Note: the PDK is modified. The flow below ran on ASAP7 with modified .lib files, in which the cells' delays, pin capacitances and power were randomly rescaled. The results are therefore not those of the original ASAP7. The other PDK files (.lef, .gds, wire RC) are unchanged.

$ cat config.mk
export PLATFORM = asap7
export DESIGN_NAME = aes_ct_serializer
export DESIGN_NICKNAME = d
export VERILOG_FILES = /design/src/rtl/aes_pkg.sv /design/src/rtl/aes_blk_fifo.sv /design/src/rtl/aes_ct_serializer.sv
export SDC_FILE = /design/constraint.sdc
export NUM_CORES = 1
export LEC_CHECK = 0
export BC_NLDM_LIB_FILES = /design/modified/asap7sc7p5t_AO_RVT_FF_nldm_211120.lib /design/modified/asap7sc7p5t_INVBUF_RVT_FF_nldm_220122.lib /design/modified/asap7sc7p5t_OA_RVT_FF_nldm_211120.lib /design/modified/asap7sc7p5t_SIMPLE_RVT_FF_nldm_211120.lib /design/modified/asap7sc7p5t_SEQ_RVT_FF_nldm_220123.lib
export BUFFER_PORTS_ARGS = -buffer_cell BUFx4_ASAP7_75t_R
export CAP_MARGIN = 10
export CORE_MARGIN = 2.5
export CORE_UTILIZATION = 35
export CORNER = BC
export DETAILED_ROUTE_END_ITERATION = 12
export HOLD_SLACK_MARGIN = 12.0
export SYNTH_ARGS = -nofsm -noshare
export SYNTH_HDL_FRONTEND = slang
export SYNTH_HIERARCHICAL = 1
export SYNTH_MINIMUM_KEEP_SIZE = 0
export SYNTH_SLANG_ARGS = --single-unit
$ cat constraint.sdc
# times in ps, capacitances in fF
create_clock -name aes_clk -period 170 [get_ports aes_clk]
set_clock_uncertainty 10 [all_clocks]
set_input_delay 8.5 -clock aes_clk [delete_from_list [all_inputs] [get_ports aes_clk]]
set_output_delay 8.5 -clock aes_clk [all_outputs]
set_load 5 [all_outputs]
$ cat src/rtl/aes_pkg.sv
// -----------------------------------------------------------------------------
// aes_pkg
// Shared types and constants for the AES cipher-text serializer slice.
//   byte_t      : one state byte
//   state_t     : 4x4 AES state, indexed [row][col]
//   AES_WORD_W  : width of one serialized column word
//   ser_state_e : serializer FSM states
// -----------------------------------------------------------------------------
package aes_pkg;

    typedef logic [7:0] byte_t;
    typedef byte_t [3:0][3:0] state_t;

    localparam int AES_WORD_W = 32;

    typedef enum logic [0:0] {
        SER_IDLE,
        SER_SEND
    } ser_state_e;

endpackage

$ cat src/rtl/aes_blk_fifo.sv
// -----------------------------------------------------------------------------
// aes_blk_fifo
// BUF_DEPTH-entry storage of complete AES state matrices.
// Ports:
//   clk_i, rst_ni : clock (rising edge), asynchronous active-low reset
//   push_i        : write wdata_i at the write pointer
//   pop_i         : retire the entry at the read pointer
//   wdata_i       : block to store
//   rdata_o       : block at the read pointer
//   count_o       : number of stored blocks (0..BUF_DEPTH)
//   full_o        : count_o == BUF_DEPTH
//   empty_o       : count_o == 0
// A push while full is accepted only when a pop happens in the same cycle;
// otherwise it is ignored and the caller is expected to flag the drop.
// -----------------------------------------------------------------------------
module aes_blk_fifo
    import aes_pkg::*;
#(
    parameter int BUF_DEPTH = 2
) (
    input  logic                       clk_i,
    input  logic                       rst_ni,
    input  logic                       push_i,
    input  logic                       pop_i,
    input  state_t                     wdata_i,
    output state_t                     rdata_o,
    output logic [$clog2(BUF_DEPTH):0] count_o,
    output logic                       full_o,
    output logic                       empty_o
);

    localparam int PTR_W = $clog2(BUF_DEPTH);
    localparam int CNT_W = PTR_W + 1;

    state_t             mem_q [BUF_DEPTH];
    logic [PTR_W-1:0]   wr_ptr_q, wr_ptr_d;
    logic [PTR_W-1:0]   rd_ptr_q, rd_ptr_d;
    logic [CNT_W-1:0]   count_q, count_d;
    logic               push_ok;
    logic               pop_ok;

    assign full_o  = (count_q == CNT_W'(BUF_DEPTH));
    assign empty_o = (count_q == '0);
    assign count_o = count_q;
    assign rdata_o = mem_q[rd_ptr_q];

    // A full buffer can still take a block when one leaves on the same edge.
    assign push_ok = push_i & (~full_o | pop_i);
    assign pop_ok  = pop_i & ~empty_o;

    // Pointers wrap naturally because BUF_DEPTH is a power of two.
    always_comb begin
        wr_ptr_d = wr_ptr_q + PTR_W'(push_ok);
        rd_ptr_d = rd_ptr_q + PTR_W'(pop_ok);
        count_d  = count_q + CNT_W'(push_ok) - CNT_W'(pop_ok);
    end

    always_ff @(posedge clk_i or negedge rst_ni) begin
        if (!rst_ni) begin
            wr_ptr_q <= '0;
            rd_ptr_q <= '0;
            count_q  <= '0;
        end else begin
            wr_ptr_q <= wr_ptr_d;
            rd_ptr_q <= rd_ptr_d;
            count_q  <= count_d;
        end
    end

    // Storage carries no reset; contents are only observed while non-empty.
    always_ff @(posedge clk_i) begin
        if (push_ok) begin
            mem_q[wr_ptr_q] <= wdata_i;
        end
    end

endmodule

$ cat src/rtl/aes_ct_serializer.sv
// -----------------------------------------------------------------------------
// aes_ct_serializer
// Captures each completed cipher-text matrix from aes_en_core on the rising
// edge of cipher_text_rdy_i, buffers up to BUF_DEPTH blocks and drains each
// one as four 32-bit column words over a valid/ready stream.
// Ports:
//   aes_clk, resetn     : clock (rising edge), asynchronous active-low reset
//   cipher_text_rdy_i   : block valid level from the core
//   cipher_text_i       : 4x4 cipher-text matrix, [row][col]
//   ct_word_o           : column word {m[0][c], m[1][c], m[2][c], m[3][c]}
//   ct_word_vld_o       : ct_word_o valid
//   ct_word_rdy_i       : consumer ready
//   ct_last_o           : current word is column 3 of its block
//   ct_ovf_o            : sticky, a block was dropped on a full buffer
//   ct_ovf_clr_i        : clears ct_ovf_o (wins over a same-cycle drop)
//   busy_o              : buffer non-empty
// Optional (macro AES_CT_SER_STATS_EN):
//   ct_blk_cnt_o        : drained blocks, wraps at 16 bits
//   ct_drop_cnt_o       : dropped blocks, saturates at 0xFF
//
// state    | meaning
// ---------+--------------------------------------------------------------
// SER_IDLE | nothing to send, vld low; leaves once the buffer holds a block
// SER_SEND | presenting column col_q of the oldest block, vld high
// -----------------------------------------------------------------------------
module aes_ct_serializer
    import aes_pkg::*;
#(
    parameter int NO_ROWS   = 4,
    parameter int NO_COLS   = 4,
    parameter int BUF_DEPTH = 2
) (
    input  logic                  aes_clk,
    input  logic                  resetn,
    input  logic                  cipher_text_rdy_i,
    input  state_t                cipher_text_i,
    output logic [AES_WORD_W-1:0] ct_word_o,
    output logic                  ct_word_vld_o,
    input  logic                  ct_word_rdy_i,
    output logic                  ct_last_o,
    output logic                  ct_ovf_o,
    input  logic                  ct_ovf_clr_i,
`ifdef AES_CT_SER_STATS_EN
    output logic [15:0]           ct_blk_cnt_o,
    output logic [7:0]            ct_drop_cnt_o,
`endif
    output logic                  busy_o
);

    localparam int          CNT_W    = $clog2(BUF_DEPTH) + 1;
    localparam int          COL_W    = $clog2(NO_COLS);
    localparam logic [COL_W-1:0] LAST_COL = COL_W'(NO_COLS - 1);

    ser_state_e         state_q, state_d;
    logic [COL_W-1:0]   col_q, col_d;
    logic               rdy_q;
    logic               ovf_q, ovf_d;

    logic               capture_stb;
    logic               send;
    logic               hs;
    logic               blk_done;
    logic               drop;

    state_t             fifo_rdata;
    logic [CNT_W-1:0]   fifo_cnt;
    logic               fifo_full;
    logic               fifo_empty;
    logic [AES_WORD_W-1:0] col_word;

    // A level held high for many cycles yields a single capture.
    assign capture_stb = cipher_text_rdy_i & ~rdy_q;

    assign send     = (state_q == SER_SEND);
    assign hs       = send & ct_word_rdy_i;
    assign blk_done = hs & (col_q == LAST_COL);
    // Final-word handshake frees a slot on the same edge, so no drop then.
    assign drop     = capture_stb & fifo_full & ~blk_done;

    aes_blk_fifo #(
        .BUF_DEPTH (BUF_DEPTH)
    ) u_blk_fifo (
        .clk_i   (aes_clk),
        .rst_ni  (resetn),
        .push_i  (capture_stb),
        .pop_i   (blk_done),
        .wdata_i (cipher_text_i),
        .rdata_o (fifo_rdata),
        .count_o (fifo_cnt),
        .full_o  (fifo_full),
        .empty_o (fifo_empty)
    );

    // Row 0 lands in the most significant byte.
    always_comb begin
        col_word = '0;
        for (int r = 0; r < NO_ROWS; r++) begin
            col_word[AES_WORD_W-1-8*r -: 8] = fifo_rdata[2'(r)][col_q];
        end
    end

    always_comb begin
        state_d = state_q;
        col_d   = col_q;
        case (state_q)
            SER_IDLE: begin
                col_d = '0;
                if (!fifo_empty) begin
                    state_d = SER_SEND;
                end
            end
            SER_SEND: begin
                if (hs) begin
                    col_d = col_q + COL_W'(1);
                end
                if (blk_done) begin
                    col_d = '0;
                    // Stay in SEND for back-to-back blocks; a capture on this
                    // edge is always accepted, so it also keeps us busy.
                    if ((fifo_cnt == CNT_W'(1)) && !capture_stb) begin
                        state_d = SER_IDLE;
                    end
                end
            end
            default: begin
                state_d = SER_IDLE;
                col_d   = '0;
            end
        endcase
    end

    always_comb begin
        ovf_d = ovf_q;
        if (ct_ovf_clr_i) begin
            ovf_d = 1'b0;
        end else if (drop) begin
            ovf_d = 1'b1;
        end
    end

    always_ff @(posedge aes_clk or negedge resetn) begin
        if (!resetn) begin
            state_q <= SER_IDLE;
            col_q   <= '0;
            rdy_q   <= 1'b0;
            ovf_q   <= 1'b0;
        end else begin
            state_q <= state_d;
            col_q   <= col_d;
            rdy_q   <= cipher_text_rdy_i;
            ovf_q   <= ovf_d;
        end
    end

    assign ct_word_vld_o = send;
    assign ct_last_o     = send & (col_q == LAST_COL);
    assign ct_word_o     = send ? col_word : '0;
    assign ct_ovf_o      = ovf_q;
    assign busy_o        = ~fifo_empty;

`ifdef AES_CT_SER_STATS_EN
    logic [15:0] blk_cnt_q, blk_cnt_d;
    logic [7:0]  drop_cnt_q, drop_cnt_d;

    always_comb begin
        blk_cnt_d  = blk_cnt_q + 16'(blk_done);
        drop_cnt_d = drop_cnt_q;
        if (drop && (drop_cnt_q != 8'hFF)) begin
            drop_cnt_d = drop_cnt_q + 8'd1;
        end
    end

    always_ff @(posedge aes_clk or negedge resetn) begin
        if (!resetn) begin
            blk_cnt_q  <= '0;
            drop_cnt_q <= '0;
        end else begin
            blk_cnt_q  <= blk_cnt_d;
            drop_cnt_q <= drop_cnt_d;
        end
    end

    assign ct_blk_cnt_o  = blk_cnt_q;
    assign ct_drop_cnt_o = drop_cnt_q;
`else
    // Statistics counters are not built in this configuration.
`endif

endmodule

$ cat asap7_excerpts/config.mk
# From asap7/config.mk (excerpt)
# A value set with ?= is a default, which the design's own settings replace.
export DONT_USE_CELLS          = *x1p*_ASAP7* *xp*_ASAP7*
export DONT_USE_CELLS          += SDF* ICG*
export PLACE_DENSITY ?= 0.60
export MIN_ROUTING_LAYER       ?= M2
export MIN_CLK_ROUTING_LAYER   ?= M4
export MAX_ROUTING_LAYER       ?= M7
$ cat asap7_excerpts/tech.lef
# From asap7/lef/asap7_tech_1x_201209.lef (excerpt)
LAYER M2
  TYPE ROUTING ;
  DIRECTION HORIZONTAL ;
  WIDTH 0.018 ;
  PITCH 0.045 0.036 ;
END M2
LAYER M3
  TYPE ROUTING ;
  DIRECTION VERTICAL ;
  PITCH 0.036 ;
  WIDTH 0.018 ;
END M3
LAYER M4
  TYPE ROUTING ;
  DIRECTION HORIZONTAL ;
  PITCH 0.048 ;
  WIDTH 0.024 ;
END M4
LAYER M5
  TYPE ROUTING ;
  DIRECTION VERTICAL ;
  PITCH 0.048 ;
  WIDTH 0.024 ;
END M5
LAYER M6
  TYPE ROUTING ;
  DIRECTION HORIZONTAL ;
  PITCH 0.064 ;
  WIDTH 0.032 ;
END M6
LAYER M7
  TYPE ROUTING ;
  DIRECTION VERTICAL ;
  PITCH 0.064 ;
  WIDTH 0.032 ;
  TYPE ROUTING ;
  DIRECTION VERTICAL ;
END M7
# From asap7/lef/asap7sc7p5t_28_R_1x_220121a.lef (excerpt)
SITE asap7sc7p5t
  CLASS CORE ;
  SIZE 0.054 BY 0.270 ;
END asap7sc7p5t
$ cat asap7_excerpts/setRC.tcl
# From asap7/setRC.tcl (excerpt)
# kohm/um and fF/um, for estimates until the routed wires are extracted.
set_layer_rc -layer M2 -resistance 4.62311E-02 -capacitance 1.84542E-01
set_layer_rc -layer M3 -resistance 3.63251E-02 -capacitance 1.53955E-01
set_layer_rc -layer M4 -resistance 2.03083E-02 -capacitance 1.89434E-01
set_layer_rc -layer M5 -resistance 1.93005E-02 -capacitance 1.71593E-01
set_layer_rc -layer M6 -resistance 1.18619E-02 -capacitance 1.76146E-01
set_layer_rc -layer M7 -resistance 1.25311E-02 -capacitance 1.47030E-01
set_wire_rc -signal -resistance 3.23151E-02 -capacitance 1.73323E-01
set_wire_rc -clock -resistance 5.13971E-02 -capacitance 1.44549E-01
$ cat asap7_excerpts/modified/cells.lib
/* modified .lib (not the original values) */
/* An excerpt, not the whole library; the values are the modified ones that the flow read. It holds,
   for a selection of cell families, the type with the most total area after synthesis of the first
   run. Some cells of the worst setup path after synthesis of the first run are included. Delay
   tables are given for some arcs of that path, cut to the rows and columns near its slews and
   loads. Where several tables fit an arc's edges, the slowest sets its delay; tables that set no
   delay on this path are left out. Further tables are examples, with their first few index points
   only. Units and nominal conditions, the same in each file, are given once. Everything else is
   left out. */
/* /design/modified/asap7sc7p5t_AO_RVT_FF_nldm_211120.lib (modified) */
library (asap7sc7p5t_AO_RVT_FF_nldm_211120) {
  delay_model : table_lookup;
  capacitive_load_unit (1,ff);
  leakage_power_unit : "1pW";
  time_unit : "1ps";
  voltage_unit : "1V";
  nom_voltage : 0.77;
  lu_table_template (delay_template_7x7_x1) {
    variable_1 : input_net_transition;
    variable_2 : total_output_net_capacitance;
  }
  cell (AO21x1_ASAP7_75t_R) {
    area : 0.08748;
    leakage_power () {
      value : 75.4539;
    }
    pin (Y) {
      direction : output;
      function : "(A1 * A2) + (B)";
      timing () {
        related_pin : "A1";
        timing_sense : positive_unate;
        timing_type : combinational;
        cell_rise (delay_template_7x7_x1) {
          index_1 ("5, 10");
          index_2 ("0.72, 1.44, 2.88");
          values ( \
            "7.26024, 8.5996, 10.9986", \
            "7.7772, 9.11875, 11.5146" \
          );
        }
      }
    }
    pin (A1) {
      direction : input;
      capacitance : 0.496006;
      rise_capacitance : 0.496006;
      fall_capacitance : 0.489278;
    }
    pin (A2) {
      direction : input;
      capacitance : 0.507338;
      rise_capacitance : 0.507338;
      fall_capacitance : 0.507201;
    }
    pin (B) {
      direction : input;
      capacitance : 0.50757;
      rise_capacitance : 0.501454;
      fall_capacitance : 0.50757;
    }
  }
}
/* /design/modified/asap7sc7p5t_INVBUF_RVT_FF_nldm_220122.lib (modified) */
library (asap7sc7p5t_INVBUF_RVT_FF_nldm_211120) {
  lu_table_template (delay_template_7x7_x1) {
    variable_1 : input_net_transition;
    variable_2 : total_output_net_capacitance;
  }
  cell (BUFx2_ASAP7_75t_R) {
    area : 0.0729;
    leakage_power () {
      value : 67.8433;
    }
    pin (Y) {
      direction : output;
      function : "A";
      timing () {
        related_pin : "A";
        timing_sense : positive_unate;
        timing_type : combinational;
        cell_rise (delay_template_7x7_x1) {
          index_1 ("5, 10, 20, 40");
          index_2 ("1.44, 2.88, 5.76, 11.52");
          values ( \
            "8.85477, 10.4506, 13.2804, 18.6348", \
            "9.91875, 11.5105, 14.342, 19.6954", \
            "11.8043, 13.3861, 16.2104, 21.5631", \
            "14.3642, 15.997, 18.8306, 24.2343" \
          );
        }
      }
    }
    pin (A) {
      direction : input;
      capacitance : 0.55396;
      rise_capacitance : 0.55396;
      fall_capacitance : 0.553638;
    }
  }
  cell (INVx1_ASAP7_75t_R) {
    area : 0.04374;
    leakage_power () {
      value : 21.2005;
    }
    pin (Y) {
      direction : output;
      function : "!A";
      timing () {
        related_pin : "A";
        timing_sense : negative_unate;
        timing_type : combinational;
        cell_rise (delay_template_7x7_x1) {
          index_1 ("5, 10");
          index_2 ("0.72, 1.44");
          values ( \
            "3.34624, 4.6186", \
            "4.2985, 5.70207" \
          );
        }
      }
    }
    pin (A) {
      direction : input;
      capacitance : 0.635856;
      rise_capacitance : 0.635821;
      fall_capacitance : 0.635856;
    }
  }
}
/* /design/modified/asap7sc7p5t_OA_RVT_FF_nldm_211120.lib (modified) */
library (asap7sc7p5t_OA_RVT_FF_nldm_211120) {
  lu_table_template (delay_template_7x7_x1) {
    variable_1 : input_net_transition;
    variable_2 : total_output_net_capacitance;
  }
  power_lut_template (power_template_7x7_x1) {
    variable_1 : input_transition_time;
    variable_2 : total_output_net_capacitance;
  }
  cell (OAI22x1_ASAP7_75t_R) {
    area : 0.1458;
    leakage_power () {
      value : 106.869;
    }
    pin (Y) {
      direction : output;
      function : "(!A1 * !A2) + (!B1 * !B2)";
      timing () {
        related_pin : "B1";
        timing_sense : negative_unate;
        timing_type : combinational;
        when : "(A1 * A2 * !B2)";
        cell_rise (delay_template_7x7_x1) {
          index_1 ("5, 10, 20");
          index_2 ("0.72, 1.44");
          values ( \
            "6.08306, 7.33536", \
            "6.87018, 8.12924", \
            "8.23021, 9.62475" \
          );
        }
      }
      internal_power () {
        related_pin : "B2";
        when : "(!A1 * A2 * !B1)";
        rise_power (power_template_7x7_x1) {
          index_1 ("5, 10, 20");
          index_2 ("0.72, 1.44");
          values ( \
            "0.806547, 0.808688", \
            "0.792726, 0.793387", \
            "0.790232, 0.791835" \
          );
        }
      }
    }
    pin (A1) {
      direction : input;
      capacitance : 1.17369;
      rise_capacitance : 1.15766;
      fall_capacitance : 1.17369;
    }
    pin (A2) {
      direction : input;
      capacitance : 1.30849;
      rise_capacitance : 1.30849;
      fall_capacitance : 1.30755;
    }
    pin (B1) {
      direction : input;
      capacitance : 1.0823;
      rise_capacitance : 1.08095;
      fall_capacitance : 1.0823;
    }
    pin (B2) {
      direction : input;
      capacitance : 1.22427;
      rise_capacitance : 1.22427;
      fall_capacitance : 1.20815;
    }
  }
}
/* /design/modified/asap7sc7p5t_SIMPLE_RVT_FF_nldm_211120.lib (modified) */
library (asap7sc7p5t_SIMPLE_RVT_FF_nldm_250407) {
  lu_table_template (delay_template_7x7) {
    variable_1 : input_net_transition;
    variable_2 : total_output_net_capacitance;
  }
  power_lut_template (power_template_7x7) {
    variable_1 : input_transition_time;
    variable_2 : total_output_net_capacitance;
  }
  cell (AND2x2_ASAP7_75t_R) {
    area : 0.08748;
    cell_leakage_power : 76.7672;
    leakage_power () {
      value : 76.7672;
    }
    pin (Y) {
      direction : output;
      function : "(A * B)";
      timing () {
        related_pin : "A";
        timing_sense : positive_unate;
        timing_type : combinational;
        cell_rise (delay_template_7x7) {
          index_1 ("5, 10");
          index_2 ("1.44, 2.88");
          values ( \
            "11.288, 13.2209", \
            "12.0415, 13.9725" \
          );
        }
      }
    }
    pin (A) {
      direction : input;
      capacitance : 0.497664;
      rise_capacitance : 0.497664;
      fall_capacitance : 0.487728;
    }
    pin (B) {
      direction : input;
      capacitance : 0.50777;
      rise_capacitance : 0.507002;
      fall_capacitance : 0.50777;
    }
  }
  cell (NAND2x1_ASAP7_75t_R) {
    area : 0.08748;
    cell_leakage_power : 84.7064;
    leakage_power () {
      value : 84.7064;
    }
    pin (Y) {
      direction : output;
      function : "(!A) + (!B)";
      timing () {
        related_pin : "A";
        timing_sense : negative_unate;
        timing_type : combinational;
        cell_rise (delay_template_7x7) {
          index_1 ("5, 10, 20");
          index_2 ("0.72, 1.44");
          values ( \
            "7.91004, 9.95234", \
            "9.58186, 11.6364", \
            "12.5402, 14.9847" \
          );
        }
      }
      internal_power () {
        related_pin : "B";
        rise_power (power_template_7x7) {
          index_1 ("5, 10");
          index_2 ("0.72, 1.44, 2.88");
          values ( \
            "0.31338, 0.342626, 0.369385", \
            "0.285821, 0.311195, 0.340708" \
          );
        }
      }
    }
    pin (A) {
      direction : input;
      capacitance : 1.28399;
      rise_capacitance : 1.28399;
      fall_capacitance : 1.24392;
    }
    pin (B) {
      direction : input;
      capacitance : 1.28585;
      rise_capacitance : 1.28394;
      fall_capacitance : 1.28585;
    }
  }
  cell (NOR2x1_ASAP7_75t_R) {
    area : 0.08748;
    cell_leakage_power : 40.3682;
    leakage_power () {
      value : 40.3682;
    }
    pin (Y) {
      direction : output;
      function : "(!A * !B)";
    }
    pin (A) {
      direction : input;
      capacitance : 1.11123;
      rise_capacitance : 1.07381;
      fall_capacitance : 1.11123;
    }
    pin (B) {
      direction : input;
      capacitance : 1.12627;
      rise_capacitance : 1.12627;
      fall_capacitance : 1.12427;
    }
  }
  cell (NOR2x2_ASAP7_75t_R) {
    area : 0.1458;
    pin (Y) {
      direction : output;
      function : "(!A * !B)";
      timing () {
        related_pin : "B";
        timing_sense : negative_unate;
        timing_type : combinational;
        cell_rise (delay_template_7x7) {
          index_1 ("5, 10");
          index_2 ("5.76, 11.52");
          values ( \
            "13.3028, 21.6767", \
            "15.0126, 23.4144" \
          );
        }
      }
    }
    pin (A) {
      direction : input;
      capacitance : 2.15048;
      rise_capacitance : 2.07956;
      fall_capacitance : 2.15048;
    }
    pin (B) {
      direction : input;
      capacitance : 2.27111;
      rise_capacitance : 2.27111;
      fall_capacitance : 2.26681;
    }
  }
  cell (OR3x1_ASAP7_75t_R) {
    area : 0.08748;
    cell_leakage_power : 48.7805;
    leakage_power () {
      value : 48.7805;
    }
    pin (Y) {
      direction : output;
      function : "(A) + (B) + (C)";
    }
    pin (A) {
      direction : input;
      capacitance : 0.522956;
      rise_capacitance : 0.522956;
      fall_capacitance : 0.521974;
    }
    pin (B) {
      direction : input;
      capacitance : 0.49055;
      rise_capacitance : 0.481168;
      fall_capacitance : 0.49055;
    }
    pin (C) {
      direction : input;
      capacitance : 0.517014;
      rise_capacitance : 0.50653;
      fall_capacitance : 0.517014;
    }
  }
  cell (OR3x2_ASAP7_75t_R) {
    area : 0.10206;
    pin (Y) {
      direction : output;
      function : "(A) + (B) + (C)";
      timing () {
        related_pin : "B";
        timing_sense : positive_unate;
        timing_type : combinational;
        cell_fall (delay_template_7x7) {
          index_1 ("20, 40");
          index_2 ("2.88, 5.76, 11.52");
          values ( \
            "18.6757, 21.6049, 26.5227", \
            "21.2944, 24.2583, 29.1882" \
          );
        }
      }
    }
    pin (A) {
      direction : input;
      capacitance : 0.523657;
      rise_capacitance : 0.523657;
      fall_capacitance : 0.522829;
    }
    pin (B) {
      direction : input;
      capacitance : 0.490507;
      rise_capacitance : 0.481034;
      fall_capacitance : 0.490507;
    }
    pin (C) {
      direction : input;
      capacitance : 0.514726;
      rise_capacitance : 0.504294;
      fall_capacitance : 0.514726;
    }
  }
  cell (TIEHIx1_ASAP7_75t_R) {
    area : 0.04374;
    cell_leakage_power : 0.838901;
    leakage_power () {
      value : 0.838901;
    }
    pin (H) {
      direction : output;
      function : "1";
    }
  }
  cell (XNOR2x2_ASAP7_75t_R) {
    area : 0.16038;
    cell_leakage_power : 192.956;
    leakage_power () {
      value : 192.956;
    }
    pin (Y) {
      direction : output;
      function : "(A * B) + (!A * !B)";
      timing () {
        related_pin : "A";
        timing_sense : non_unate;
        timing_type : combinational;
        cell_rise (delay_template_7x7) {
          index_1 ("5, 10");
          index_2 ("1.44, 2.88, 5.76");
          values ( \
            "15.9662, 17.7121, 20.8466", \
            "16.8558, 18.6059, 21.7373" \
          );
        }
      }
    }
    pin (A) {
      direction : input;
      capacitance : 1.08224;
      rise_capacitance : 1.07583;
      fall_capacitance : 1.08224;
    }
    pin (B) {
      direction : input;
      capacitance : 1.01434;
      rise_capacitance : 1.01434;
      fall_capacitance : 0.918217;
    }
  }
}
/* /design/modified/asap7sc7p5t_SEQ_RVT_FF_nldm_220123.lib (modified) */
library (asap7sc7p5t_SEQ_RVT_FF_nldm_220123) {
  lu_table_template (delay_template_7x7) {
    variable_1 : input_net_transition;
    variable_2 : total_output_net_capacitance;
  }
  power_lut_template (passive_power_template_7x1) {
    variable_1 : input_transition_time;
  }
  cell (DFFASRHQNx1_ASAP7_75t_R) {
    area : 0.37908;
    pin (QN) {
      direction : output;
      function : "IQN";
      timing () {
        related_pin : "CLK";
        timing_sense : non_unate;
        timing_type : rising_edge;
        cell_fall (delay_template_7x7) {
          index_1 ("5, 10");
          index_2 ("2.88, 5.76, 11.52");
          values ( \
            "29.9242, 36.0895, 46.0324", \
            "30.9085, 37.0719, 47.0145" \
          );
        }
      }
    }
    pin (CLK) {
      direction : input;
      capacitance : 0.543404;
      rise_capacitance : 0.543404;
      fall_capacitance : 0.543195;
    }
    pin (D) {
      direction : input;
      capacitance : 0.673303;
      rise_capacitance : 0.673303;
      fall_capacitance : 0.670152;
    }
    pin (RESETN) {
      direction : input;
      capacitance : 0.867142;
      rise_capacitance : 0.867142;
      fall_capacitance : 0.864327;
    }
    pin (SETN) {
      direction : input;
      capacitance : 1.25762;
      rise_capacitance : 1.25508;
      fall_capacitance : 1.25762;
    }
    ff (IQN,IQNN) {
      clear : "!SETN";
      clocked_on : "CLK";
      next_state : "!D";
      preset : "!RESETN";
    }
  }
  cell (DFFHQNx1_ASAP7_75t_R) {
    area : 0.2916;
    leakage_power () {
      value : 125.079;
    }
    pin (QN) {
      direction : output;
      function : "IQN";
    }
    pin (CLK) {
      direction : input;
      capacitance : 0.563771;
      rise_capacitance : 0.558845;
      fall_capacitance : 0.563771;
      internal_power () {
        when : "(!D * !QN)";
        fall_power (passive_power_template_7x1) {
          index_1 ("5, 10, 20");
          values ( \
            "1.24089, 1.23088, 1.22196" \
          );
        }
      }
    }
    pin (D) {
      direction : input;
      capacitance : 0.671058;
      rise_capacitance : 0.671058;
      fall_capacitance : 0.668796;
    }
    ff (IQN,IQNN) {
      clocked_on : "CLK";
      next_state : "!D";
    }
  }
}
Results with the modified .lib:
# The excerpt's cells in the synthesized netlist of the first run
[synth_cell_usage]
columns = ["cell", "count", "total_area_um2"]
rows = [
  ["DFFHQNx1", 256, 74.650],
  ["OAI22x1", 254, 37.033],
  ["NAND2x1", 130, 11.372],
  ["BUFx2", 98, 7.144],
  ["INVx1", 143, 6.255],
  ["DFFASRHQNx1", 9, 3.412],
  ["AND2x2", 38, 3.324],
  ["AO21x1", 36, 3.149],
  ["OR3x1", 6, 0.525],
  ["XNOR2x2", 3, 0.481],
  ["NOR2x1", 2, 0.175],
  ["NOR2x2", 1, 0.146],
  ["OR3x2", 1, 0.102],
  ["TIEHIx1", 2, 0.087],
  ["types not in the excerpt (16)", 332, 37.194],
  ["all cells", 1311, 185.049],
]

# Worst setup path after synthesis of the first run, arc by arc
# No wires, ideal clock.
[synth_path_start]
path_type = "reg-to-reg"
launch_clk_at_ps = 0.0
[synth_path_arcs]
columns = ["cell", "arc", "edge_in_out", "input_transition_ps", "fanout", "load_cap_fF", "cell_delay_ps", "out_arrival_ps"]
rows = [
  ["DFFASRHQNx1", "CLK -> QN", "rise -> fall", 0.0, 6, 4.93, 33.3, 33.3],
  ["OR3x2", "B -> Y", "fall -> fall", 23.4, 2, 2.90, 19.1, 52.5],
  ["NOR2x2", "B -> Y", "fall -> rise", 8.7, 7, 5.77, 14.6, 67.1],
  ["OR2x2", "A -> Y", "rise -> rise", 23.2, 1, 0.55, 11.2, 78.2],
  ["BUFx2", "A -> Y", "rise -> rise", 3.6, 4, 2.30, 9.5, 87.7],
  ["BUFx2", "A -> Y", "rise -> rise", 6.9, 10, 8.06, 15.8, 103.6],
  ["BUFx2", "A -> Y", "rise -> rise", 18.4, 10, 10.56, 20.4, 123.9],
  ["OAI21x1", "A2 -> Y", "rise -> fall", 23.5, 2, 2.16, 8.2, 132.1],
  ["OAI22x1", "B1 -> Y", "fall -> rise", 10.9, 1, 0.67, 6.9, 139.0],
]
[synth_path_end]
arrival_time_ps = 139.0
t_required_ps = 150.2
slack_ps = 11.2

Results with the modified .lib:
==> results by group, run 1 <==
Setup path
  • CP Cell Sequence: BUFx6f, BUFx24, NAND2x2, OA21x2, AND2x2, AO21x1, AO22x2, BUFx6f
  • Type of origin of the critical path: register
  • Data required time at the worst endpoint: 152 ps
  • Crit-path max cell delay: 30 ps
  • Maximum fanout count along the critical path: 8
  • Category of the worst setup path capture point: primary output
  • Critical path class: reg -> out
  • Slowest cell on crit path: DFFASRHQNx1_ASAP7_75t_R
  • Arrival time at the worst endpoint: 163 ps
  • Critical Path Most Common Cell: BUFx6f_ASAP7_75t_R
  • Bufs and invs on worst path: 3
  • Cell family contributing the most delay on the critical path: buffers and inverters

Timing
  • Timing-limited maximum frequency: 5.51 GHz
  • Post-route setup slack: -11.6 ps
  • Unrepaired setup endpoints after global routing: true
  • Actual transition at the worst max-transition pin: 111 ps
  • Tightest hold margin: -24.5 ps
  • Sum Neg Setup Slack: -153 ps
  • Number of hold violations in the final report: 14
  • Clock period minus final worst setup slack: 182 ps
  • Worst slew margin relative to its limit: 0.652
  • Tcrit/Tclk final: 1.07
  • Max-slew violation total from the final report: 0
  • Total setup violations reported at the end of the flow: 16

Synthesis
  • Mean cell area of the mapped netlist: 0.136 sq um
  • Ys Warns: 33
  • Post-synthesis cell count: 752
  • Post-synth design cell area: 102 sq um

Final layout
  • Share of the core filled with cells: 0.553
  • NumNets Final: 1,405
  • Share of cells above drive strength 1: 0.607
  • Diodes inserted: 0
  • Signed area change from the synthesized netlist to the final layout: 54.3%

Clock network
  • Root Buffer Master: BUFx4_ASAP7_75t_R
  • # H-tree levels: 4
  • TritonCTS Buffers: 17
  • CTS clock-pin slew for the worst setup and hold paths: 9 ps
  • Clock tree from TritonCTS: done
  • Sink Count: 137
  • Buffers from clock root to sink, at most: 2
  • Clock latency reported for the late side of the worst-skew pair: 42 ps

Die
  • Die span in y: 22.1 microns
  • Core area: 286 sq um
  • Initial cell density of the core: 0.359
  • Die extent in x: 22.1 microns
  • Die footprint: 489 sq um
  • Number of standard-cell rows in the floorplan: 62
  • Count of pins on the block boundary: 169

Routing
  • Drt drc: 0
  • Total via count after detailed routing: 8,728
  • Post-DRT Antenna Nets: 0
  • M3 routed wirelength: 1.43 mm
  • 1st-pass router iterations: 4
  • Routed Wire Length: 2.82 mm
  • Vias per cell: 6.19
  • Wirelength per Cell: 2.00 microns
  • M4 WL post-DR: 195 microns
  • Detailed Route Iter0 Violations: 135
  • Post-route M2 wirelength: 1.08 mm

Pwr
  • Lkg Pwr: 78.8 nW
  • Worst vdd ir: 20,100 uV
  • PwrDens: 82,800 nW/um^2
  • Power Total: 0.0131 W

Outcome
  • Result of the run: finished, violations left
  • Failing checks: negative hold slack, negative setup slack

Global routing
  • Overall routing resource usage: 0.0642
  • Wire length of the first global-routing pass: 3.98 mm
  • Largest net degree at the start of global routing: 37
  • Number of global-route vias before repair: 7,338
  • Total global routing overflow: 0

Placement
  • Port bufs: 88
  • HPWL after DPL: 1.65 mm
  • Last weighted congestion value of the routability-driven placer: 0.525
  • Worst slack, placed: 20.3 ps

Hold path
  • Type of the tightest min-delay check: in -> reg

Job
  • Number of violations of the max-capacitance limit: 0
==> layout by cell type (no fill, tap or decap), drive strengths merged <==
master	n
AND2	38
AND3	3
AO21	35
AO22	16
AOI22	1
BUF	594
CKINVDC	5
DFFASRHQN	9
DFFHQN	128
INV	87
NAND2	68
NOR2	3
OA21	66
OA211	2
OA22	2
OAI21	64
OAI22	128
OR2	2
OR3	5
TIEHI	9
TIELO	16
XNOR2	3
XOR2	1
==> per-layer routing <==
metal / part of all wire / GRT usage
M2: 0.38 / 0.140
M3: 0.51 / 0.131
M5: 0.039 / 0.0179
M4: 0.069 / 0.0226
M7: 0 / 0
M6: 0 / 0
==> power breakdown <==
group	leakage [nW]	switching, W	internal [W]
registers	17.4	0.000597	0.00399
clock network	3.42	0.000621	0.000829
logic	58.0	0.00264	0.00441
==> path summary, 6_finish.rpt <==
check	from	endpoint	slack (ps)	cells after the start
setup / recovery	u_blk_fifo/rd_ptr_q	ct_word_o[17]	-12	8
hold / removal	cipher_text_i[0]	u_blk_fifo/mem_q[0][0]	-25	3
setup reg to reg	rdy_q	u_blk_fifo/mem_q[0][29]	5	7
hold reg to reg	u_blk_fifo/mem_q[1][57]	u_blk_fifo/mem_q[1][57]	12	1
max in group asynchronous	resetn	u_blk_fifo/count_o[1]	123	8
min in group asynchronous	resetn	rdy_q	14	8
==> flip-flops by register name (all words and copies together), names as in the netlist <==
signal and cells:
u_blk_fifo/mem_q 128, col_q 2, u_blk_fifo/count_o 2, ct_ovf_o 1, ct_word_vld_o 1, rdy_q 1
u_blk_fifo/rd_ptr_q 1, u_blk_fifo/wr_ptr_q 1
==> area by class of cell <==
| type | instances | area [sq um] |
|---|---|---|
| clock inverter | 14 | 2.61 |
| timing repair buffer | 576 | 50.7 |
| multi-input combinational | 437 | 52.4 |
| sequential | 137 | 40.7 |
| tap | 124 | 3.62 |
| inverter | 78 | 3.46 |
| clock buffer | 18 | 3.48 |
| tie | 25 | 1.09 |
| fill | 1363 | 128 |
==> tightest hold or removal path, stage by stage <==
cell,delay [ps]
BUFx4_ASAP7_75t_R,11
NAND2x1_ASAP7_75t_R,9
OAI22x1_ASAP7_75t_R,5
==> per-stage QoR <==
step,cells,area [sq um]
CTS,1168,140
global route,1409,158
floorplan,774,103
detailed placement,922,113
finish,1409,158
global placement,922,113
==> what timing repair did <==
item | CTS | global route
hold buffers | 196 | 236
endpoints found under the hold margin | 145 | 86
endpoints found under the setup margin | 16 | 16
resized for setup | 102 | 7
pin swaps | 31 | 1
cloned | 11 | 1
setup buffers | 7 | 5
Power figures use the tool's default switching activity.
==> run 2: changes to the inputs <==
--- a/config.mk
+++ b/config.mk
@@ -13,6 +13,7 @@
 export CORNER = BC
 export DETAILED_ROUTE_END_ITERATION = 12
 export HOLD_SLACK_MARGIN = 12.0
+export PLACE_DENSITY = 0.61
 export SYNTH_ARGS = -nofsm -noshare
 export SYNTH_HDL_FRONTEND = slang
 export SYNTH_HIERARCHICAL = 1
Results with the modified .lib:
==> results by group, run 2 (synthesis gave the netlist of run 1 again) <==
Timing
  • Clock period minus final worst setup slack: 181 ps
  • Actual transition at the worst max-transition pin: 118 ps
  • Total setup violations reported at the end of the flow: 16
  • Worst slew margin relative to its limit: 0.631
  • Sum Neg Setup Slack: -133 ps
  • Tightest hold margin: -24.0 ps
  • Number of hold violations in the final report: 12
  • Timing-limited maximum frequency: 5.51 GHz
  • Tcrit/Tclk final: 1.07
  • Max-slew violation total from the final report: 0
  • Unrepaired setup endpoints after global routing: true
  • Post-route setup slack: -11.5 ps

Die
  • Number of standard-cell rows in the floorplan: 62
  • Count of pins on the block boundary: 169
  • Core area: 286 sq um
  • Die footprint: 489 sq um
  • Initial cell density of the core: 0.359
  • Die extent in x: 22.1 microns
  • Die span in y: 22.1 microns

Global routing
  • Overall routing resource usage: 0.0635
  • Total global routing overflow: 0
  • Largest net degree at the start of global routing: 42
  • Number of global-route vias before repair: 7,538
  • Wire length of the first global-routing pass: 3.95 mm

Routing
  • Wirelength per Cell: 1.94 microns
  • 1st-pass router iterations: 4
  • Routed Wire Length: 2.73 mm
  • Post-DRT Antenna Nets: 0
  • Post-route M2 wirelength: 1.03 mm
  • M4 WL post-DR: 206 microns
  • Vias per cell: 6.19
  • Detailed Route Iter0 Violations: 106
  • Total via count after detailed routing: 8,709
  • M3 routed wirelength: 1.39 mm
  • Drt drc: 0

Placement
  • HPWL after DPL: 1.61 mm
  • Last weighted congestion value of the routability-driven placer: 0.518
  • Port bufs: 88
  • Worst slack, placed: 21.0 ps
  • Total instance count after detailed placement: 917

Final layout
  • Number of flip-flops in the largest register: 128
  • Commonest cells after routing, fill and taps aside: BUFx2_ASAP7_75t_R (432), OAI22x1_ASAP7_75t_R (128), DFFHQNx1_ASAP7_75t_R (128)
  • Diodes inserted: 0
  • Share of cells above drive strength 1: 0.600
  • Register with the most flip-flops: u_blk_fifo/mem_q
  • Final instance count without filler cells: 1,408
  • NumNets Final: 1,404
  • Fillcell total: 1,464
  • Most common library cell in the layout ignoring fill and taps: BUFx2_ASAP7_75t_R
  • Signed area change from the synthesized netlist to the final layout: 52.9%

Clock network
  • Root Buffer Master: BUFx4_ASAP7_75t_R
  • TritonCTS Buffers: 17
  • Buffers from clock root to sink, at most: 2
  • CTS clock-pin slew for the worst setup and hold paths: 9 ps
  • Clock latency reported for the late side of the worst-skew pair: 41 ps
  • # H-tree levels: 4
  • Clock tree from TritonCTS: done
  • Sink Count: 137

Setup path
  • Reg2reg end: u_blk_fifo/mem_q[1][23]
  • Setup crit end: ct_word_o[19]
  • Data required time at the worst endpoint: 152 ps
  • Start point of the critical path: u_blk_fifo/rd_ptr_q
  • Category of the worst setup path capture point: primary output
  • Critical path class: reg -> out
  • Number of cells on the worst reg-to-reg path: 8
  • Slack of the worst reg-to-reg path: 3 ps
  • Type of origin of the critical path: register
  • Arrival time at the worst endpoint: 163 ps
  • Worst reg2reg startpoint: col_q[1]
  • Maximum fanout count along the critical path: 8

Outcome
  • Result of the run: finished, violations left
  • Failing checks: negative hold slack, negative setup slack

Job
  • Number of violations of the max-capacitance limit: 0

Pwr
  • PwrDens: 81,700 nW/um^2
  • Lkg Pwr: 76.7 nW
  • Worst vdd ir: 24,400 uV
  • Power Total: 0.0128 W

Hold path
  • Type of the tightest min-delay check: in -> reg
run 2: worst min path at each step:
stage,start,to,cells past startpoint
after floorplan,resetn,col_q[0],0
after global placement,resetn,rdy_q,1
after detailed placement,resetn,rdy_q,1
after CTS,cipher_text_i[44],u_blk_fifo/mem_q[0][44],3
after global routing,cipher_text_i[0],u_blk_fifo/mem_q[0][0],3
final,cipher_text_i[0],u_blk_fifo/mem_q[0][0],3
run 2: cell type report:
class | count | area (sq um) | area share
multi-input cells | 437 | 51.9 | 0.331
flip-flops and latches | 137 | 40.7 | 0.260
well taps | 124 | 3.62 | 0.0231
tie cells | 25 | 1.09 | 0.00698
repair buffers | 575 | 49.5 | 0.316
inverters | 78 | 3.46 | 0.0221
clock inverters | 14 | 2.84 | 0.0182
clock buffers | 18 | 3.47 | 0.0222
run 2: power by group:
group          internal, W  switching, W
clock             0.000828      0.000614
sequential         0.00399      0.000579
combinational      0.00423       0.00256
run 2: per-stage QoR:
stage	area (sq um)	util
6_report	157	0.548
5_1_grt	157	0.548
3_3_place_gp	112	0.392
3_5_place_dp	112	0.392
2_1_floorplan	103	-
4_1_cts	139	0.487
run 2: repair_timing:
action,CTS,global route
endpoints found under the setup margin,16,20
pin swaps,16,2
cloned,10,0
gates resized for setup,62,8
setup buffers,14,4
hold buffers,197,235
endpoints found under the hold margin,145,86
run 2: layer usage:
layer / global-route usage / share of wire
M2: 0.137 / 0.38
M6: 0 / 0
M7: 0 / 0
M3: 0.129 / 0.51
M4: 0.0219 / 0.075
M5: 0.0215 / 0.039
run 2: critical path, stage by stage (launching register included):
cell and delay (ps):
DFFASRHQNx1_ASAP7_75t_R 30, BUFx6f_ASAP7_75t_R 12, BUFx6f_ASAP7_75t_R 9, BUFx16f_ASAP7_75t_R 11, NAND2x2_ASAP7_75t_R 8, OA21x2_ASAP7_75t_R 11, AND2x4_ASAP7_75t_R 9, AO21x1_ASAP7_75t_R 6
AO22x2_ASAP7_75t_R 10, BUFx6f_ASAP7_75t_R 9
==> run 3: changes to the inputs <==
--- a/config.mk
+++ b/config.mk
@@ -11,6 +11,7 @@
 export CORE_MARGIN = 2.5
 export CORE_UTILIZATION = 35
 export CORNER = BC
+export CTS_CLUSTER_SIZE = 28
 export DETAILED_ROUTE_END_ITERATION = 12
 export HOLD_SLACK_MARGIN = 12.0
 export PLACE_DENSITY = 0.61
--- a/constraint.sdc
+++ b/constraint.sdc
@@ -3,4 +3,4 @@
 set_clock_uncertainty 10 [all_clocks]
 set_input_delay 8.5 -clock aes_clk [delete_from_list [all_inputs] [get_ports aes_clk]]
 set_output_delay 8.5 -clock aes_clk [all_outputs]
-set_load 5 [all_outputs]
+set_load 1 [all_outputs]
Results with the modified .lib:
==> results by group, run 3 (synthesis gave the netlist of run 1 again) <==
Outcome
  • Result of the run: finished, violations left
  • Failing checks: negative hold slack, negative setup slack

Setup path
  • Number of cells on the worst reg-to-reg path: 8
  • Type of origin of the critical path: register
  • Data required time at the worst endpoint: 152 ps
  • Critical path class: reg -> out
  • Slack of the worst reg-to-reg path: -0.3 ps
  • Category of the worst setup path capture point: primary output
  • Arrival time at the worst endpoint: 163 ps
  • Maximum fanout count along the critical path: 7

Routing
  • Routed Wire Length: 2.75 mm
  • Post-DRT Antenna Nets: 0
  • Wirelength per Cell: 1.96 microns
  • Vias per cell: 6.25
  • Post-route M2 wirelength: 1.04 mm
  • Drt drc: 0
  • Detailed Route Iter0 Violations: 129
  • M4 WL post-DR: 203 microns
  • Total via count after detailed routing: 8,770
  • M3 routed wirelength: 1.40 mm
  • 1st-pass router iterations: 4

Die
  • Die footprint: 489 sq um
  • Die span in y: 22.1 microns
  • Number of standard-cell rows in the floorplan: 62
  • Count of pins on the block boundary: 169
  • Core area: 286 sq um
  • Initial cell density of the core: 0.359
  • Die extent in x: 22.1 microns

Clock network
  • Clock tree from TritonCTS: done
  • CTS clock-pin slew for the worst setup and hold paths: 9 ps
  • Root Buffer Master: BUFx4_ASAP7_75t_R
  • # H-tree levels: 4
  • Buffers from clock root to sink, at most: 2
  • Sink Count: 137
  • TritonCTS Buffers: 17
  • Clock latency reported for the late side of the worst-skew pair: 41 ps

Global routing
  • Total global routing overflow: 0
  • Number of global-route vias before repair: 7,563
  • Largest net degree at the start of global routing: 42
  • Overall routing resource usage: 0.0640
  • Wire length of the first global-routing pass: 3.99 mm

Final layout
  • Multi-input combinational cell area: 51.7 sq um
  • Final instance count without filler cells: 1,403
  • Diodes inserted: 0
  • Most common library cell in the layout ignoring fill and taps: BUFx2_ASAP7_75t_R
  • Number of flip-flops in the largest register: 128
  • Fillcell total: 1,442
  • Register with the most flip-flops: u_blk_fifo/mem_q
  • NumNets Final: 1,399
  • Signed area change from the synthesized netlist to the final layout: 53.2%
  • Total area of sequential cells: 40.7 sq um
  • Post-layout instance area: 157 sq um
  • Share of cells above drive strength 1: 0.594
  • Commonest cells after routing, fill and taps aside: BUFx2_ASAP7_75t_R (433), OAI22x1_ASAP7_75t_R (128), DFFHQNx1_ASAP7_75t_R (128)

Pwr
  • Worst vdd ir: 20,300 uV
  • Lkg Pwr: 76.5 nW
  • PwrDens: 79,300 nW/um^2

Timing
  • Unrepaired setup endpoints after global routing: true
  • Total setup violations reported at the end of the flow: 16
  • Actual transition at the worst max-transition pin: 111 ps
  • Timing-limited maximum frequency: 5.51 GHz
  • Number of hold violations in the final report: 9
  • Tcrit/Tclk final: 1.07
  • Worst slew margin relative to its limit: 0.653
  • Max-slew violation total from the final report: 0
  • Post-route setup slack: -11.6 ps
  • Tightest hold margin: -12.4 ps
  • Clock period minus final worst setup slack: 182 ps

Job
  • Number of violations of the max-capacitance limit: 0

Placement
  • Worst slack, placed: 21.2 ps
  • Total instance count after detailed placement: 921
  • HPWL after DPL: 1.66 mm
  • Last weighted congestion value of the routability-driven placer: 0.526
  • Post-placement cell area: 113 sq um
  • Port bufs: 88

Hold path
  • Type of the tightest min-delay check: in -> reg
  • Number of cells on the worst hold path: 5
-- run 3: cell count changes in the layout (fill, tap and decap cells not counted), sizes merged --
cell	previous run	this run
BUF	593	587
CKINVDC	6	9
INV	86	84
-- run 3: final cells by class --
type	instances	share of cell area
repair buffers	570	0.314
well taps	124	0.0230
clock inverters	15	0.0237
inverters	78	0.0220
multi-input cells	437	0.330
clock buffers	17	0.0215
flip-flops and latches	137	0.260
tie cells	25	0.00697
-- run 3: worst paths after layout --
path	from	to
min in group asynchronous	resetn	u_blk_fifo/count_o[0]
worst min register to register	u_blk_fifo/mem_q[1][61]	u_blk_fifo/mem_q[1][61]
max in group asynchronous	resetn	u_blk_fifo/wr_ptr_q
worst max-delay path	u_blk_fifo/rd_ptr_q	ct_word_o[28]
worst min-delay path	ct_ovf_clr_i	ct_ovf_o
worst max register to register	col_q[0]	u_blk_fifo/mem_q[1][63]
-- run 3: where the power goes --
group	total (W)	internal (W)	switching, W
clock network	0.00148	0.000829	0.000651
logic	0.00642	0.00415	0.00227
registers	0.00455	0.00399	0.000566
total	0.0125	0.00896	0.00349
-- run 3: metrics by stage --
step           setup TNS [ps]   util  power [W]
5_1_grt                  -227  0.549     0.0128
2_1_floorplan               0      -    0.00873
3_3_place_gp                0  0.394    0.00957
3_5_place_dp                0  0.394    0.00959
4_1_cts                  -112  0.489     0.0121
6_report                 -117  0.549     0.0125
-- run 3: critical path, stage by stage, from the launching register on --
cell and delay (ps):
DFFASRHQNx1_ASAP7_75t_R 28, BUFx3_ASAP7_75t_R 12, BUFx12f_ASAP7_75t_R 9, BUFx12f_ASAP7_75t_R 11, NAND2x2_ASAP7_75t_R 9, OA21x2_ASAP7_75t_R 10
AND2x2_ASAP7_75t_R 10, AO21x1_ASAP7_75t_R 6, AO22x2_ASAP7_75t_R 10, BUFx6f_ASAP7_75t_R 8
-- run 3: timing repair --
item,CTS,global route
resized for setup,73,2
gates cloned,10,0
setup endpoints to repair,16,18
setup buffers,7,0
endpoints found under the hold margin,145,91
hold buffers,198,235
pin swaps,19,6
-- run 3: routing by layer --
| layer | up-vias | share of wire | GRT usage |
|---|---|---|---|
| M1 | 3563 | - | - |
| M2 | 4792 | 0.38 | 0.134 |
| M3 | 347 | 0.51 | 0.130 |
| M4 | 68 | 0.074 | 0.0235 |
| M5 | 0 | 0.039 | 0.0238 |
| M6 | 0 | 0 | 0 |
| M7 | - | 0 | 0 |
